===== config.mk =====
export PLATFORM = asap7
export DESIGN_NAME = uart_tx_frame_ctrl
export DESIGN_NICKNAME = d
export VERILOG_FILES = /design/src/rtl/uart_tx_pkg.sv /design/src/rtl/uart_tx_bit_timer.sv /design/src/rtl/uart_tx_frame_ctrl.sv
export SDC_FILE = /design/constraint.sdc
export NUM_CORES = 1
export LEC_CHECK = 0
export ABC_AREA = 1
export BUFFER_PORTS_ARGS = -buffer_cell BUFx4_ASAP7_75t_R
export CAP_MARGIN = 20
export CORE_UTILIZATION = 50
export CORNER = TC
export CTS_CLUSTER_DIAMETER = 30
export DETAILED_ROUTE_END_ITERATION = 8
export HOLD_SLACK_MARGIN = 10.0
export MAX_ROUTING_LAYER = M5
export PLACE_DENSITY = 0.71
export SLEW_MARGIN = 15
export SYNTH_ARGS = -nofsm -noshare
export SYNTH_HDL_FRONTEND = slang
export SYNTH_SLANG_ARGS = --single-unit
export TNS_END_PERCENT = 20

===== constraint.sdc =====
# times in ps, capacitances in fF
create_clock -name CLK -period 330 [get_ports CLK]
set_clock_uncertainty 5 [all_clocks]
set_input_delay 66 -clock CLK [delete_from_list [all_inputs] [get_ports CLK]]
set_output_delay 66 -clock CLK [all_outputs]
set_load 2 [all_outputs]

===== src/rtl/uart_tx_pkg.sv =====
`default_nettype none
// ============================================================================
// Module   : uart_tx_pkg
// Brief    : Shared state codes and line-level constants for the UART TX block
// Revision : 1.0
// ============================================================================
package uart_tx_pkg;

  typedef enum logic [2:0] {
    ST_IDLE   = 3'b000,
    ST_START  = 3'b001,
    ST_DATA   = 3'b011,
    ST_PARITY = 3'b010,
    ST_STOP   = 3'b110
  } state_e;

  localparam logic PAR_EVEN   = 1'b0;
  localparam logic PAR_ODD    = 1'b1;
  localparam logic IDLE_LEVEL = 1'b1;

endpackage
`default_nettype wire


===== src/rtl/uart_tx_bit_timer.sv =====
`default_nettype none
// ============================================================================
// Module   : uart_tx_bit_timer
// Brief    : Bit-period down-counter; expire_o is high in the last cycle of a bit
// Revision : 1.0
// ============================================================================
module uart_tx_bit_timer #(
  parameter int PRESCALE_W = 8
) (
  input  logic                  CLK,
  input  logic                  RST,
  input  logic                  load_i,
  input  logic [PRESCALE_W-1:0] load_val_i,
  output logic                  expire_o
);

  logic [PRESCALE_W-1:0] cnt_q;
  logic [PRESCALE_W-1:0] cnt_d;

  always_comb begin
    cnt_d = cnt_q;
    if (load_i) begin
      cnt_d = load_val_i;
    end else if (cnt_q != '0) begin
      cnt_d = cnt_q - PRESCALE_W'(1);
    end
  end

  always_ff @(posedge CLK or negedge RST) begin
    if (!RST) begin
      cnt_q <= '0;
    end else begin
      cnt_q <= cnt_d;
    end
  end

  assign expire_o = (cnt_q == '0);

endmodule
`default_nettype wire


===== src/rtl/uart_tx_frame_ctrl.sv =====
`default_nettype none
// ============================================================================
// Module   : uart_tx_frame_ctrl
// Brief    : UART transmit frame FSM, serializer and parity with runtime options
// Revision : 1.0
// ============================================================================
module uart_tx_frame_ctrl
  import uart_tx_pkg::*;
#(
  parameter int DATA_WIDTH = 8,
  parameter int PRESCALE_W = 8
) (
  input  logic                  CLK,
  input  logic                  RST,
  input  logic [DATA_WIDTH-1:0] p_data,
  input  logic                  data_valid,
  input  logic                  par_en,
  input  logic                  par_typ,
  input  logic                  stop2,
  input  logic [PRESCALE_W-1:0] prescale,
  output logic                  tx_out,
  output logic                  busy,
  output logic                  tx_done
);

  localparam int                IDX_W      = $clog2(DATA_WIDTH);
  localparam logic [IDX_W-1:0]  c_LAST_IDX = IDX_W'(DATA_WIDTH - 1);

  state_e                state_q, state_d;
  logic                  tx_q, tx_d;
  logic                  busy_q, busy_d;
  logic                  done_q, done_d;
  logic [DATA_WIDTH-1:0] sh_q, sh_d;
  logic [IDX_W-1:0]      idx_q, idx_d;
  logic                  stop_q, stop_d;
  logic                  par_bit_q, par_bit_d;
  logic                  par_en_q, par_en_d;
  logic                  stop2_q, stop2_d;
  logic [PRESCALE_W-1:0] ps_m1_q, ps_m1_d;

  logic                  w_tmr_load;
  logic [PRESCALE_W-1:0] w_tmr_val;
  logic                  w_expire;
  logic [PRESCALE_W-1:0] w_ps_m1_in;

  assign w_ps_m1_in = (prescale == '0) ? '0 : prescale - PRESCALE_W'(1);

  uart_tx_bit_timer #(
    .PRESCALE_W (PRESCALE_W)
  ) u_timer (
    .CLK        (CLK),
    .RST        (RST),
    .load_i     (w_tmr_load),
    .load_val_i (w_tmr_val),
    .expire_o   (w_expire)
  );

  // Outputs are computed for the state being entered so they can be registered.
  always_comb begin
    state_d    = state_q;
    tx_d       = tx_q;
    busy_d     = busy_q;
    done_d     = 1'b0;
    sh_d       = sh_q;
    idx_d      = idx_q;
    stop_d     = stop_q;
    par_bit_d  = par_bit_q;
    par_en_d   = par_en_q;
    stop2_d    = stop2_q;
    ps_m1_d    = ps_m1_q;
    w_tmr_load = 1'b0;
    w_tmr_val  = ps_m1_q;

    case (state_q)
      ST_IDLE: begin
        tx_d   = IDLE_LEVEL;
        busy_d = 1'b0;
        if (data_valid) begin
          sh_d       = p_data;
          par_bit_d  = (^p_data) ^ (par_typ == PAR_ODD);
          par_en_d   = par_en;
          stop2_d    = stop2;
          ps_m1_d    = w_ps_m1_in;
          w_tmr_load = 1'b1;
          w_tmr_val  = w_ps_m1_in;
          state_d    = ST_START;
          tx_d       = 1'b0;
          busy_d     = 1'b1;
        end
      end

      ST_START: begin
        if (w_expire) begin
          w_tmr_load = 1'b1;
          state_d    = ST_DATA;
          idx_d      = '0;
          tx_d       = sh_q[0];
          sh_d       = sh_q >> 1;
        end
      end

      ST_DATA: begin
        if (w_expire) begin
          w_tmr_load = 1'b1;
          if (idx_q == c_LAST_IDX) begin
            if (par_en_q) begin
              state_d = ST_PARITY;
              tx_d    = par_bit_q;
            end else begin
              state_d = ST_STOP;
              tx_d    = IDLE_LEVEL;
              stop_d  = 1'b0;
            end
          end else begin
            idx_d = idx_q + IDX_W'(1);
            tx_d  = sh_q[0];
            sh_d  = sh_q >> 1;
          end
        end
      end

      ST_PARITY: begin
        if (w_expire) begin
          w_tmr_load = 1'b1;
          state_d    = ST_STOP;
          tx_d       = IDLE_LEVEL;
          stop_d     = 1'b0;
        end
      end

      ST_STOP: begin
        if (w_expire) begin
          if (stop2_q && !stop_q) begin
            w_tmr_load = 1'b1;
            stop_d     = 1'b1;
          end else begin
            state_d = ST_IDLE;
            tx_d    = IDLE_LEVEL;
            busy_d  = 1'b0;
            done_d  = 1'b1;
          end
        end
      end

      default: begin
        state_d = ST_IDLE;
        tx_d    = IDLE_LEVEL;
        busy_d  = 1'b0;
      end
    endcase
  end

  always_ff @(posedge CLK or negedge RST) begin
    if (!RST) begin
      state_q   <= ST_IDLE;
      tx_q      <= IDLE_LEVEL;
      busy_q    <= 1'b0;
      done_q    <= 1'b0;
      sh_q      <= '0;
      idx_q     <= '0;
      stop_q    <= 1'b0;
      par_bit_q <= 1'b0;
      par_en_q  <= 1'b0;
      stop2_q   <= 1'b0;
      ps_m1_q   <= '0;
    end else begin
      state_q   <= state_d;
      tx_q      <= tx_d;
      busy_q    <= busy_d;
      done_q    <= done_d;
      sh_q      <= sh_d;
      idx_q     <= idx_d;
      stop_q    <= stop_d;
      par_bit_q <= par_bit_d;
      par_en_q  <= par_en_d;
      stop2_q   <= stop2_d;
      ps_m1_q   <= ps_m1_d;
    end
  end

  assign tx_out  = tx_q;
  assign busy    = busy_q;
  assign tx_done = done_q;

endmodule
`default_nettype wire


Yosys cells after proc, flatten, opt, wreduce, memory -nomap -nowiden
Index checks and enable logic that the tools add are counted.
{"block": "word_totals", "regBits": 37, "inputBits": 22, "out_inout_bits": 3, "wordCells": 101}
{"block": "op_classes", "addsub": 3, "eq_ne": 15, "n_mux": 50, "bitwise_logic": 2, "n_reduce_logical": 19}
{"op": "8-bit 2-to-1 mux", "n": 9}
{"op": "3-bit 2-to-1 mux", "n": 11}
{"op": "8-bit case mux with 3 select lines", "n": 1}
{"op": "1-bit 2-to-1 mux", "n": 23}
{"op": "8-bit zero test", "n": 2}
{"op": "8-bit by 1-bit subtractor with 8-bit output (second input constant)", "n": 2}
{"op": "3-bit case mux with 5 select lines", "n": 1}
{"op": "7-bit AND reduction", "n": 2}
{"op": "2-bit inequality test (second input constant)", "n": 6}
{"op": "5-bit AND reduction", "n": 2}
{"op": "1-bit case mux with 3 select lines", "n": 3}
{"op": "2-bit by 1-bit inequality test with 1-bit output (second input constant)", "n": 4}
{"op": "8-bit nonzero test", "n": 1}
{"op": "8-bit parity", "n": 1}
{"op": "3-bit by 2-bit == test with 1-bit output (second input constant)", "n": 2}
{"op": "3-bit == test (second input constant)", "n": 2}
{"op": "3-bit case mux with 2 select lines", "n": 1}
{"op": "3-bit nonzero test", "n": 2}
{"op": "1-bit case mux with 5 select lines", "n": 1}
{"op": "4-bit AND reduction", "n": 1}
{"op": "2-bit nonzero test", "n": 2}
{"op": "3-bit by 1-bit adder with 3-bit output (second input constant)", "n": 1}
{"op": "3-bit by 1-bit == test with 1-bit output (second input constant)", "n": 1}
{"op": "3-bit zero test", "n": 1}
{"op": "7 further kinds", "n": 7}

Logic depth before layout (Yosys ltp)
Gate-level depths: netlist of the first run.
{"block": "depth", "depth_word": 6, "depth_mapped": 10, "mapped_depth_nobuf": 8}

Modules after synthesis
From an unflattened synthesis of the first run, not the netlist that was laid out.
{"block": "unflattened", "hier_cells": 257, "hier_area_um2": 36.260}
{"mod": "uart_tx_frame_ctrl", "n_inst": 1, "cells_each": 199, "area_each_um2": 28.169, "seq_area_each_um2": 10.993}
{"mod": "uart_tx_bit_timer", "n_inst": 1, "cells_each": 58, "area_each_um2": 8.092, "seq_area_each_um2": 3.033}

Worst setup path after synthesis of the first run
Ideal clock, no wire load.
{"block": "synth_path", "path_kind": "reg-to-reg", "from": "reg state_q[1]", "to": "reg u_timer.cnt_q[1]", "setup_ps": 20.9, "t_arrival_ps": 272.0, "t_required_ps": 304.1, "setup_slack_ps": 32.1, "path_stages_with_launch": 9, "path_buffers": 0, "period_less_slack_ps": 297.9, "path_cell_list": "DFFASRHQNx1 > INVx3 > NAND2x2 > NOR2x1 > AOI21x1 > OAI21x1 > INVx4 > OA21x2 > NOR2x2"}
{"block": "synth_between", "elab_chain_cells": 4, "elab_cells_between_ends": 10, "cone_classes": "4 x eq/ne; 3 x mux; 3 x reduce/logical"}
{"item": "start, declared", "line": "uart_tx_frame_ctrl.sv:29", "rtl": "state_e state_q, state_d;"}
{"item": "start signal, assigned", "line": "uart_tx_frame_ctrl.sv:167", "rtl": "state_q <= state_d;"}
{"item": "3-bit by 2-bit == test with 1-bit output / 3-bit by 1-bit == test with 1-bit output (equally long branches)", "line": "uart_tx_frame_ctrl.sv:74", "rtl": "case (state_q)"}
{"item": "3-bit OR reduction (no line)"}
{"item": "1-bit case mux with 3 select lines", "line": "uart_tx_frame_ctrl.sv:74"}
{"item": "8-bit 2-to-1 mux / 2-bit nonzero test (equally long branches)"}
{"item": "end signal, assigned", "line": "uart_tx_bit_timer.sv:33", "rtl": "cnt_q <= cnt_d;"}
{"item": "end, declared", "line": "uart_tx_bit_timer.sv:17", "rtl": "logic [PRESCALE_W-1:0] cnt_q;"}
Parallel ways exist; a longest one is shown, timed or not.
A chain may end at the register's enable or synchronous reset.

Worst setup path in the final report of the first run
{"block": "layout_path", "from": "reg u_timer.cnt_q[2]", "to": "reg sh_q[0]"}
{"block": "layout_between", "elab_chain_cells": 3, "elab_cells_between_ends": 4, "cone_classes": "2 x eq/ne; 2 x reduce/logical"}
{"item": "8-bit zero test *", "line": "uart_tx_bit_timer.sv:37", "rtl": "assign expire_o = (cnt_q == '0);"}
{"item": "2-bit by 1-bit inequality test with 1-bit output (no line)"}
{"item": "5-bit AND reduction (no line) *"}
{"item": "end signal, assigned", "line": "uart_tx_frame_ctrl.sv:159", "rtl": "sh_q <= '0;"}
{"item": "end signal, assigned", "line": "uart_tx_frame_ctrl.sv:171", "rtl": "sh_q <= sh_d;"}
{"item": "end, declared", "line": "uart_tx_frame_ctrl.sv:33", "rtl": "logic [DATA_WIDTH-1:0] sh_q, sh_d;"}
Every way passes the cells marked *; elsewhere a longest branch is shown, timed or not.

==> impl_metrics.json, run 1 <==
{
  "outcome": "finished, final reports clean",
  "synth_area_leaders": "DFFASRHQNx1 (39%), NOR2x1 (7.7%), OAI21x1 (7.4%), NAND2x1 (6.0%), XOR2x2 (5.3%)",
  "p_sw_w": 0.000355,
  "seqPwrFrac_pct": 33.9,
  "crit_fanout": 16,
  "p_per_area_nw_per_um2": 18900,
  "antenna_left": 0,
  "dp.cells": 383,
  "fin_crit_sh_pct": 94.1,
  "cp_data_required_time_ps": 361,
  "area_delta_synth_final_pct": 17.8,
  "dieHeight_um": 10.5,
  "end_kind": "flop",
  "worst_r2r_path_depth": 6,
  "finalSetupTns_ps": 0,
  "cap_violations": 0,
  "clkTransAtPathRegs_ps": 32,
  "synth_top_area_cell": "DFFASRHQNx1",
  "initial_core_util_pct": 51.1,
  "grt_max_degree": 38,
  "p_int_w": 0.000452,
  "r2r-start": "u_timer.cnt_q[2]",
  "start_kind": "flop",
  "reg2reg_setup_slack_ps": 19,
  "hold_class": "input port to async pin",
  "grt_pass1_wl_um": 988,
  "cts_setup_buffers": 0,
  "n_antenna_cell": 0,
  "syn_area_um2": 36.3,
  "critPathKind": "flop to flop",
  "die_x_um": 10.5,
  "ctsResizeCount": 0,
  "cp.arrival_ps": 342,
  "route.detailed.drc": 0,
  "num_vias": 2306,
  "synthArstFlopShare_pct": 100,
  "cts_inserted_buffers": 5,
  "p_leak_nw": 27.9,
  "dominantRegCellSynth": "DFFASRHQNx1",
  "drive_gt1_share_pct": 29.6,
  "fmax_mhz": 3220,
  "netlist.area_leader.share_pct": 38.7,
  "p_comb_share_pct": 57.3,
  "rsz0062_at_grt": "no",
  "synthCells": 259,
  "core_um2": 71.0,
  "synth_commonest_cells": "DFFASRHQNx1 (37), NOR2x1 (32), INVx1 (29), NAND2x1 (25), OAI21x1 (23)",
  "syn_area_per_cell_um2": 0.140,
  "yosys_register_bits": 37,
  "swShare_pct": 44.0,
  "total_power_w": 0.000807,
  "die_area_um2": 111,
  "synth_cell_types": 30,
  "max_stage_delay_ps": 77,
  "instances_no_fill": 390,
  "path_cells": "NAND2x1, NOR2x2, NAND2x2, INVx6, OAI21x1, OA21x2",
  "nets": 350,
  "drt_iter0_drc": 18,
  "synth-warning-count": 1,
  "clock-sinks": 37,
  "clk_path_buf_depth": 2,
  "cts_tree": "built",
  "grt_pass1_vias": 2297,
  "yosysSeqAreaShare_pct": 38.7,
  "viasPerCell": 5.91,
  "cts-root-buf": "BUFx2",
  "ios": 25,
  "grt-ovfl-total": 0,
  "grt_use_total_pct": 8.88,
  "cpMaxStageDelayCell": "DFFASRHQNx1",
  "p_clk_share_pct": 8.8,
  "finalWirelength_um": 566,
  "hpwl_um": 439,
  "port-buffer-count": 24,
  "globalplace.congestion": 0.591,
  "slew_viol_final": 0,
  "fin_crit_ps": 311,
  "dr.pass1.iters": 3,
  "vdd_drop_max_uv": 4180,
  "yosysMostFrequentCell": "DFFASRHQNx1",
  "maxSlewHeadroom_pct": 56.4,
  "finalSetupViolCount": 0,
  "cts_hold_buf": 0,
  "hold_viol": 0,
  "clock_latency_ps": 52,
  "whs_ps": 19.1,
  "row_count": 31,
  "worstReg2RegEnd": "sh_q[0]",
  "post_drt_wl_per_cell_um": 1.45,
  "cts_htree_levels": 2,
  "worstMarginPinSlew_ps": 140
}
==> layout by cell type, fill, tap and decap left out, drive strengths merged <==
cell type / instances
AND2: 6
AND3: 5
AO21: 17
AOI21: 9
AOI22: 3
BUF: 38
DFFASRHQN: 37
INV: 35
NAND2: 30
NAND3: 6
NOR2: 36
NOR3: 2
OA21: 13
OAI21: 23
OAI22: 2
OR2: 5
OR3: 7
TIEHI: 37
XNOR2: 5
XOR2: 12
==> state kept, by name (all words and copies together) (netlist names) <==
name,flops
ps_m1_q,8
sh_q,8
u_timer.cnt_q,8
idx_q,3
state_q,3
busy,1
par_bit_q,1
par_en_q,1
stop2_q,1
stop_q,1
tx_done,1
tx_out,1
==> kinds of logic (layout without fill, tap and decap cells) <==
kind of cell	Yosys count	count (layout)	synth area share [%]
AO/OA/AOI/OAI	67	67	20.1
other	1	37	0.121
AND/OR/NAND/NOR	97	97	27.0
XOR/XNOR	17	17	7.51
flip-flops	37	37	38.7
buffers and inverters	40	73	6.63
==> final cells by class <==
type / count / area [µm²]
fill: 397 / 28.2
multi-input combinational: 181 / 19.8
sequential: 37 / 14.0
timing repair buffer: 31 / 3.06
inverter: 35 / 1.82
tap: 62 / 1.81
tie: 37 / 1.62
clock buffer: 7 / 0.612
==> layer usage <==
metal	wire length (µm)	vias up	track usage, %
M5	19	0	1.99
M1	-	926	-
M2	237	1290	15.7
M4	28	22	1.91
M6	0	0	-
M7	0	-	-
M3	280	68	13.6
==> power groups by stage <==
| stage | sequential [W] | combinational [W] | clock [W] |
|---|---|---|---|
| after floorplan | 0.000272 | 0.000416 | 0 |
| after global placement | 0.000277 | 0.000460 | 0 |
| after detailed placement | 0.000278 | 0.000462 | 0 |
| after CTS | 0.000274 | 0.000464 | 0.0000718 |
| after global routing | 0.000278 | 0.000488 | 0.0000757 |
| final | 0.000273 | 0.000463 | 0.0000708 |
==> worst max-delay path, delay by kind of cell, from the launching register on <==
kind | cells | cell delay (ps)
AOI/OAI and AO/OA | 2 | 110
and+or+nand+nor | 3 | 82
DFF | 1 | 77
buffers and inverters | 1 | 13
==> metrics by stage <==
stage / setup slack [ps] / utilization [%] / area [µm²]
final: 19.3 / 60.3 / 42.8
after global routing: 7.00 / 60.3 / 42.8
after CTS: 22.3 / 60.3 / 42.8
after detailed placement: 27.4 / 59.4 / 42.2
after global placement: 29.2 / 59.4 / 42.2
after floorplan: 32.1 / - / 37.9
==> how the worst max path moves through the flow <==
stage                       endpoint  cells after the start        startpoint
floorplan           u_timer.cnt_q[1]                      8        state_q[1]
global placement             sh_q[3]                      6  u_timer.cnt_q[1]
detailed placement           sh_q[3]                      6  u_timer.cnt_q[1]
CTS                          sh_q[3]                      6  u_timer.cnt_q[1]
global route                 sh_q[0]                      7        state_q[1]
finish                       sh_q[0]                      6  u_timer.cnt_q[2]
Power figures use the tool's default switching activity.
==> run 2: changes to the inputs <==
Settings changed: CORE_UTILIZATION 50 to 60, PLACE_DENSITY 0.71 to 0.82, RECOVER_POWER set to 100, TNS_END_PERCENT 20 to 50.
==> impl_metrics.json, run 2 (synthesized netlist as in run 1, its figures left out) <==
{
  "finalSetupTns_ps": 0,
  "port-buffer-count": 24,
  "dp.cells": 376,
  "row_count": 28,
  "cap_violations": 0,
  "clock_latency_ps": 53,
  "p_int_w": 0.000468,
  "core_um2": 58.4,
  "cts_inserted_buffers": 5,
  "seqPwrFrac_pct": 33.2,
  "nets": 349,
  "cp.arrival_ps": 345,
  "viasPerCell": 6.08,
  "cts-root-buf": "BUFx2",
  "worstMarginPinSlew_ps": 165,
  "setup_slack_ps": 17.4,
  "num_vias": 2333,
  "globalplace.congestion": 0.614,
  "rsz0062_at_grt": "no",
  "final_cell_mix": "DFFASRHQNx1 (37), TIEHIx1 (37), NOR2x1 (32)",
  "cts_hold_buf": 0,
  "outcome": "finished, final reports clean",
  "start_kind": "flop",
  "post_drt_wl_per_cell_um": 1.45,
  "die_area_um2": 95.6,
  "p_leak_nw": 27.9,
  "fin_crit_ps": 313,
  "clkTransAtPathRegs_ps": 35,
  "end_kind": "flop",
  "grt_max_degree": 38,
  "crit_fanout": 16,
  "hold_class": "input port to flop",
  "grt-ovfl-total": 0,
  "slew_viol_final": 0,
  "area_delta_synth_final_pct": 17.6,
  "ios": 25,
  "drive_gt1_share_pct": 29.3,
  "hold_viol": 0,
  "finalWirelength_um": 557,
  "critPathKind": "flop to flop",
  "fin_crit_sh_pct": 94.7,
  "drt_iter0_drc": 25,
  "grt_use_total_pct": 10.0,
  "ctsResizeCount": 0,
  "dieHeight_um": 9.78,
  "postLayoutCoreUtil_pct": 73.1,
  "initial_core_util_pct": 62.2,
  "cts_tree": "built",
  "n_antenna_cell": 0,
  "p_per_area_nw_per_um2": 19300,
  "maxSlewHeadroom_pct": 48.4,
  "grt_pass1_wl_um": 971,
  "p_sw_w": 0.000356,
  "p_comb_share_pct": 55.6,
  "die_x_um": 9.78,
  "cp_data_required_time_ps": 362,
  "finalSetupViolCount": 0,
  "route.detailed.drc": 0,
  "instances_no_fill": 384,
  "fmax_mhz": 3200,
  "dr.pass1.iters": 3,
  "cts_htree_levels": 2,
  "total_power_w": 0.000825,
  "vdd_drop_max_uv": 3950,
  "swShare_pct": 43.2,
  "reg_top3": "ps_m1_q: 8 flops, sh_q: 8 flops, u_timer.cnt_q: 8 flops",
  "cts_setup_buffers": 0,
  "p_clk_share_pct": 11.2,
  "clock-sinks": 37,
  "pre_cts_slack_ps": 23.5,
  "antenna_left": 0,
  "hpwl_um": 439,
  "grt_pass1_vias": 2166,
  "clk_path_buf_depth": 2
}
[run 2: cell types whose count changed in the layout (fill, tap and decap cells not counted)]
| cell | change |
|---|---|
| BUFx3 | -4 |
| BUFx2 | +3 |
| BUFx10 | +1 |
| BUFx4 | -1 |
| BUFx8 | +1 |
| NAND2x1 | +1 |
| NAND2x2 | -1 |
[run 2: power by group through the flow]
| stage | logic (W) | clock network [W] | registers (W) |
|---|---|---|---|
| 3_5_place_dp | 0.000461 | 0 | 0.000279 |
| 3_3_place_gp | 0.000455 | 0 | 0.000279 |
| 5_1_grt | 0.000482 | 0.0000954 | 0.000278 |
| 6_report | 0.000459 | 0.0000920 | 0.000274 |
| 4_1_cts | 0.000462 | 0.0000925 | 0.000275 |
| 2_1_floorplan | 0.000416 | 0 | 0.000272 |
[run 2: per-stage QoR]
| stage | instance area, µm² | hold slack, ps |
|---|---|---|
| 2_1_floorplan | 37.9 | 34.3 |
| 3_3_place_gp | 41.9 | 51.3 |
| 3_5_place_dp | 41.9 | 51.8 |
| 4_1_cts | 42.8 | 16.5 |
| 5_1_grt | 42.7 | 27.0 |
| 6_report | 42.7 | 29.8 |
[run 2: routing by layer]
layer	up-vias	track usage (%)	wire length [µm]
M6	0	-	0
M2	1292	18.4	228
M7	-	-	0
M1	925	-	-
M4	19	2.05	44
M3	97	15.0	269
M5	0	2.14	15
[run 2: final timing paths]
check,slack [ps],cells after the start,endpoint,start
setup / recovery,17,8,sh_q[2],state_q[2]
hold / removal,30,2,stop2_q,stop2
setup reg to reg,17,8,sh_q[2],state_q[2]
hold reg to reg,50,1,stop_q,stop_q
max in group asynchronous,211,1,tx_out,RST
min in group asynchronous,31,1,sh_q[2],RST
[run 2: worst max-delay path, cell delays in order (launching register included)]
cell and delay (ps):
DFFASRHQNx1 93, INVx4 20, NOR2x2 17, NAND2x2 23, NOR2x2 19, NOR2x1 15, OAI21x1 50, NAND2x1 27
OA21x2 25
[run 2: area by class of cell]
class,instances,area [µm²]
clock buffer,8,0.919
multi-input combinational,181,19.8
fill,308,15.7
sequential,37,14.0
tap,56,1.63
tie,37,1.62
inverter,35,1.82
timing repair buffer,30,2.90
==> run 3: changes to the inputs <==
Settings changed: ABC_AREA 1 to unset, CORE_UTILIZATION 60 to 59, PLACE_DENSITY 0.82 to 0.81, REMOVE_ABC_BUFFERS set to 1.
==> impl_metrics.json, run 3 <==
{
  "pre_cts_slack_ps": 34.1,
  "hold_class": "input port to flop",
  "cap_violations": 0,
  "initial_core_util_pct": 60.9,
  "wl_m4_um": 41,
  "synthCells": 233,
  "outcome": "finished, final reports clean",
  "multi_input_area_um2": 16.5,
  "dieHeight_um": 9.46,
  "syn_area_per_cell_um2": 0.141,
  "area_delta_synth_final_pct": 18.5,
  "synth-warning-count": 1,
  "reg2reg_setup_slack_ps": 27,
  "cts_htree_levels": 2,
  "yosys_register_bits": 37,
  "fin_crit_sh_pct": 91.8,
  "yosysSeqAreaShare_pct": 42.7,
  "die_area_um2": 89.5,
  "core_um2": 53.9,
  "grt_use_total_pct": 10.6,
  "rsz0062_at_grt": "no",
  "port-buffer-count": 24,
  "place_area_um2": 38.2,
  "nets": 319,
  "hpwl_um": 403,
  "setup_slack_ps": 27.1,
  "reg_top3": "ps_m1_q: 8 flops, sh_q: 8 flops, u_timer.cnt_q: 8 flops",
  "route.m3.wl_um": 253,
  "cts_hold_buf": 0,
  "synthArstFlopShare_pct": 100,
  "slew_viol_final": 0,
  "clk_path_buf_depth": 2,
  "dominantRegCellSynth": "DFFASRHQNx1",
  "finalSetupTns_ps": 0,
  "p_leak_nw": 25.7,
  "cp_num_buf_inv": 1,
  "cp.arrival_ps": 334,
  "finalSetupViolCount": 0,
  "die_x_um": 9.46,
  "min_to": "sh_q[7]",
  "r2r-start": "u_timer.cnt_q[0]",
  "critPathKind": "flop to flop",
  "path_cells": "AND4x1, NAND2x1, AO221x1, BUFx3, NAND2x1, OA21x2",
  "worstMarginPinSlew_ps": 160,
  "clock_latency_ps": 53,
  "postLayoutCoreUtil_pct": 72.1,
  "cts_inserted_buffers": 5,
  "ctsResizeCount": 0,
  "whs_ps": 32.3,
  "regArea_um2": 14.0,
  "p_per_area_nw_per_um2": 18400,
  "synth_top_area_cell": "DFFASRHQNx1",
  "worst_r2r_path_depth": 6,
  "drive_gt1_share_pct": 30.5,
  "cp_data_required_time_ps": 361,
  "worstHoldStart": "p_data[7]",
  "cts_setup_buffers": 0,
  "clock-sinks": 37,
  "route.detailed.drc": 0,
  "yosysMostFrequentCell": "DFFASRHQNx1",
  "final_cell_mix": "DFFASRHQNx1 (37), TIEHIx1 (37), INVx1 (25)",
  "synth_commonest_cells": "DFFASRHQNx1 (37), INVx1 (25), AO21x1 (21), NAND2x1 (16), OA21x2 (15)",
  "syn_area_um2": 32.8,
  "ios": 25,
  "synth_area_leaders": "DFFASRHQNx1 (43%), XNOR2x2 (5.9%), AO21x1 (5.6%), OA21x2 (4.7%), NAND2x1 (4.3%)",
  "grt_max_degree": 38,
  "end_kind": "flop",
  "hold_viol": 0,
  "finalWirelength_um": 541,
  "crit_top_cell": "NAND2x1",
  "fillers": 312,
  "synth_cell_types": 34,
  "clkTransAtPathRegs_ps": 34,
  "antenna_left": 0,
  "worstReg2RegEnd": "sh_q[0]",
  "grt-ovfl-total": 0,
  "fmax_mhz": 3300,
  "design_area_um2": 38.9,
  "start_kind": "flop",
  "n_antenna_cell": 0,
  "grt_pass1_wl_um": 944,
  "wl_m2_um": 226,
  "num_vias": 2294,
  "cpMaxStageDelayCell": "DFFASRHQNx1",
  "cts-root-buf": "BUFx2",
  "vdd_drop_max_uv": 4020,
  "dr.pass1.iters": 4,
  "crit_family": "simple AND/OR/NAND/NOR gates",
  "row_count": 27,
  "netlist.area_leader.share_pct": 42.7,
  "maxSlewHeadroom_pct": 49.9,
  "fin_crit_ps": 303,
  "max_stage_delay_ps": 82,
  "crit_fanout": 16,
  "whs_path_depth": 3,
  "cts_tree": "built",
  "drt_iter0_drc": 28,
  "grt_pass1_vias": 2154,
  "globalplace.congestion": 0.561,
  "post_drt_wl_per_cell_um": 1.54,
  "viasPerCell": 6.52
}
==> run 3: logic make-up (layout without fill, tap and decap cells) <==
logic type | count (synthesis) | count (layout) | share of synthesized area [%]
buffers and inverters | 38 | 67 | 6.71
AOI/OAI and AO/OA | 68 | 68 | 22.6
xor gates and xnor gates | 14 | 14 | 6.84
other | 1 | 37 | 0.133
and+or+nand+nor | 75 | 75 | 21.0
DFF | 37 | 37 | 42.7
==> run 3: routing by layer <==
layer,global-route usage (%),part of all wire [%],up-vias
M7,-,0,-
M6,-,0,0
M5,3.04,3.7,0
M4,2.17,7.6,24
M3,15.1,47,114
M2,19.7,42,1267
M1,-,-,889
==> run 3: cell type report <==
type                       count  share of cell area (%)
tie                           37                    4.16
timing repair buffer          34                    8.36
clock buffer                   8                    2.17
multi-input combinational    157                    42.4
tap                           54                    4.05
sequential                    37                    36.1
inverter                      25                    2.81
==> run 3: power by group <==
| group | switching [W] | internal [W] |
|---|---|---|
| logic | 0.000169 | 0.000194 |
| registers | 0.0000536 | 0.000213 |
| clock network | 0.0000432 | 0.0000436 |
| total | 0.000266 | 0.000451 |
==> run 3: worst register-to-register path: cells and delay by family, from the launching register on <==
kind            cells  stage delay, ps
compound gates      2              60
buf+inv             1              34
flops               1              82
simple gates        3             105
==> run 3: worst max path at each step <==
stage | start | end | slack (ps) | depth (start not counted)
finish | u_timer.cnt_q[0] | sh_q[0] | 27 | 6
global route | state_q[1] | u_timer.cnt_q[6] | 14 | 6
CTS | u_timer.cnt_q[0] | sh_q[0] | 28 | 6
detailed placement | prescale[0] | u_timer.cnt_q[2] | 34 | 6
global placement | prescale[0] | u_timer.cnt_q[2] | 36 | 6
floorplan | u_timer.cnt_q[0] | sh_q[7] | 11 | 5
==> run 3: stage by stage <==
stage	power, W	instances
final	0.000716	352
after global routing	0.000742	352
after CTS	0.000720	352
after detailed placement	0.000635	344
after global placement	0.000631	344
after floorplan	0.000566	256
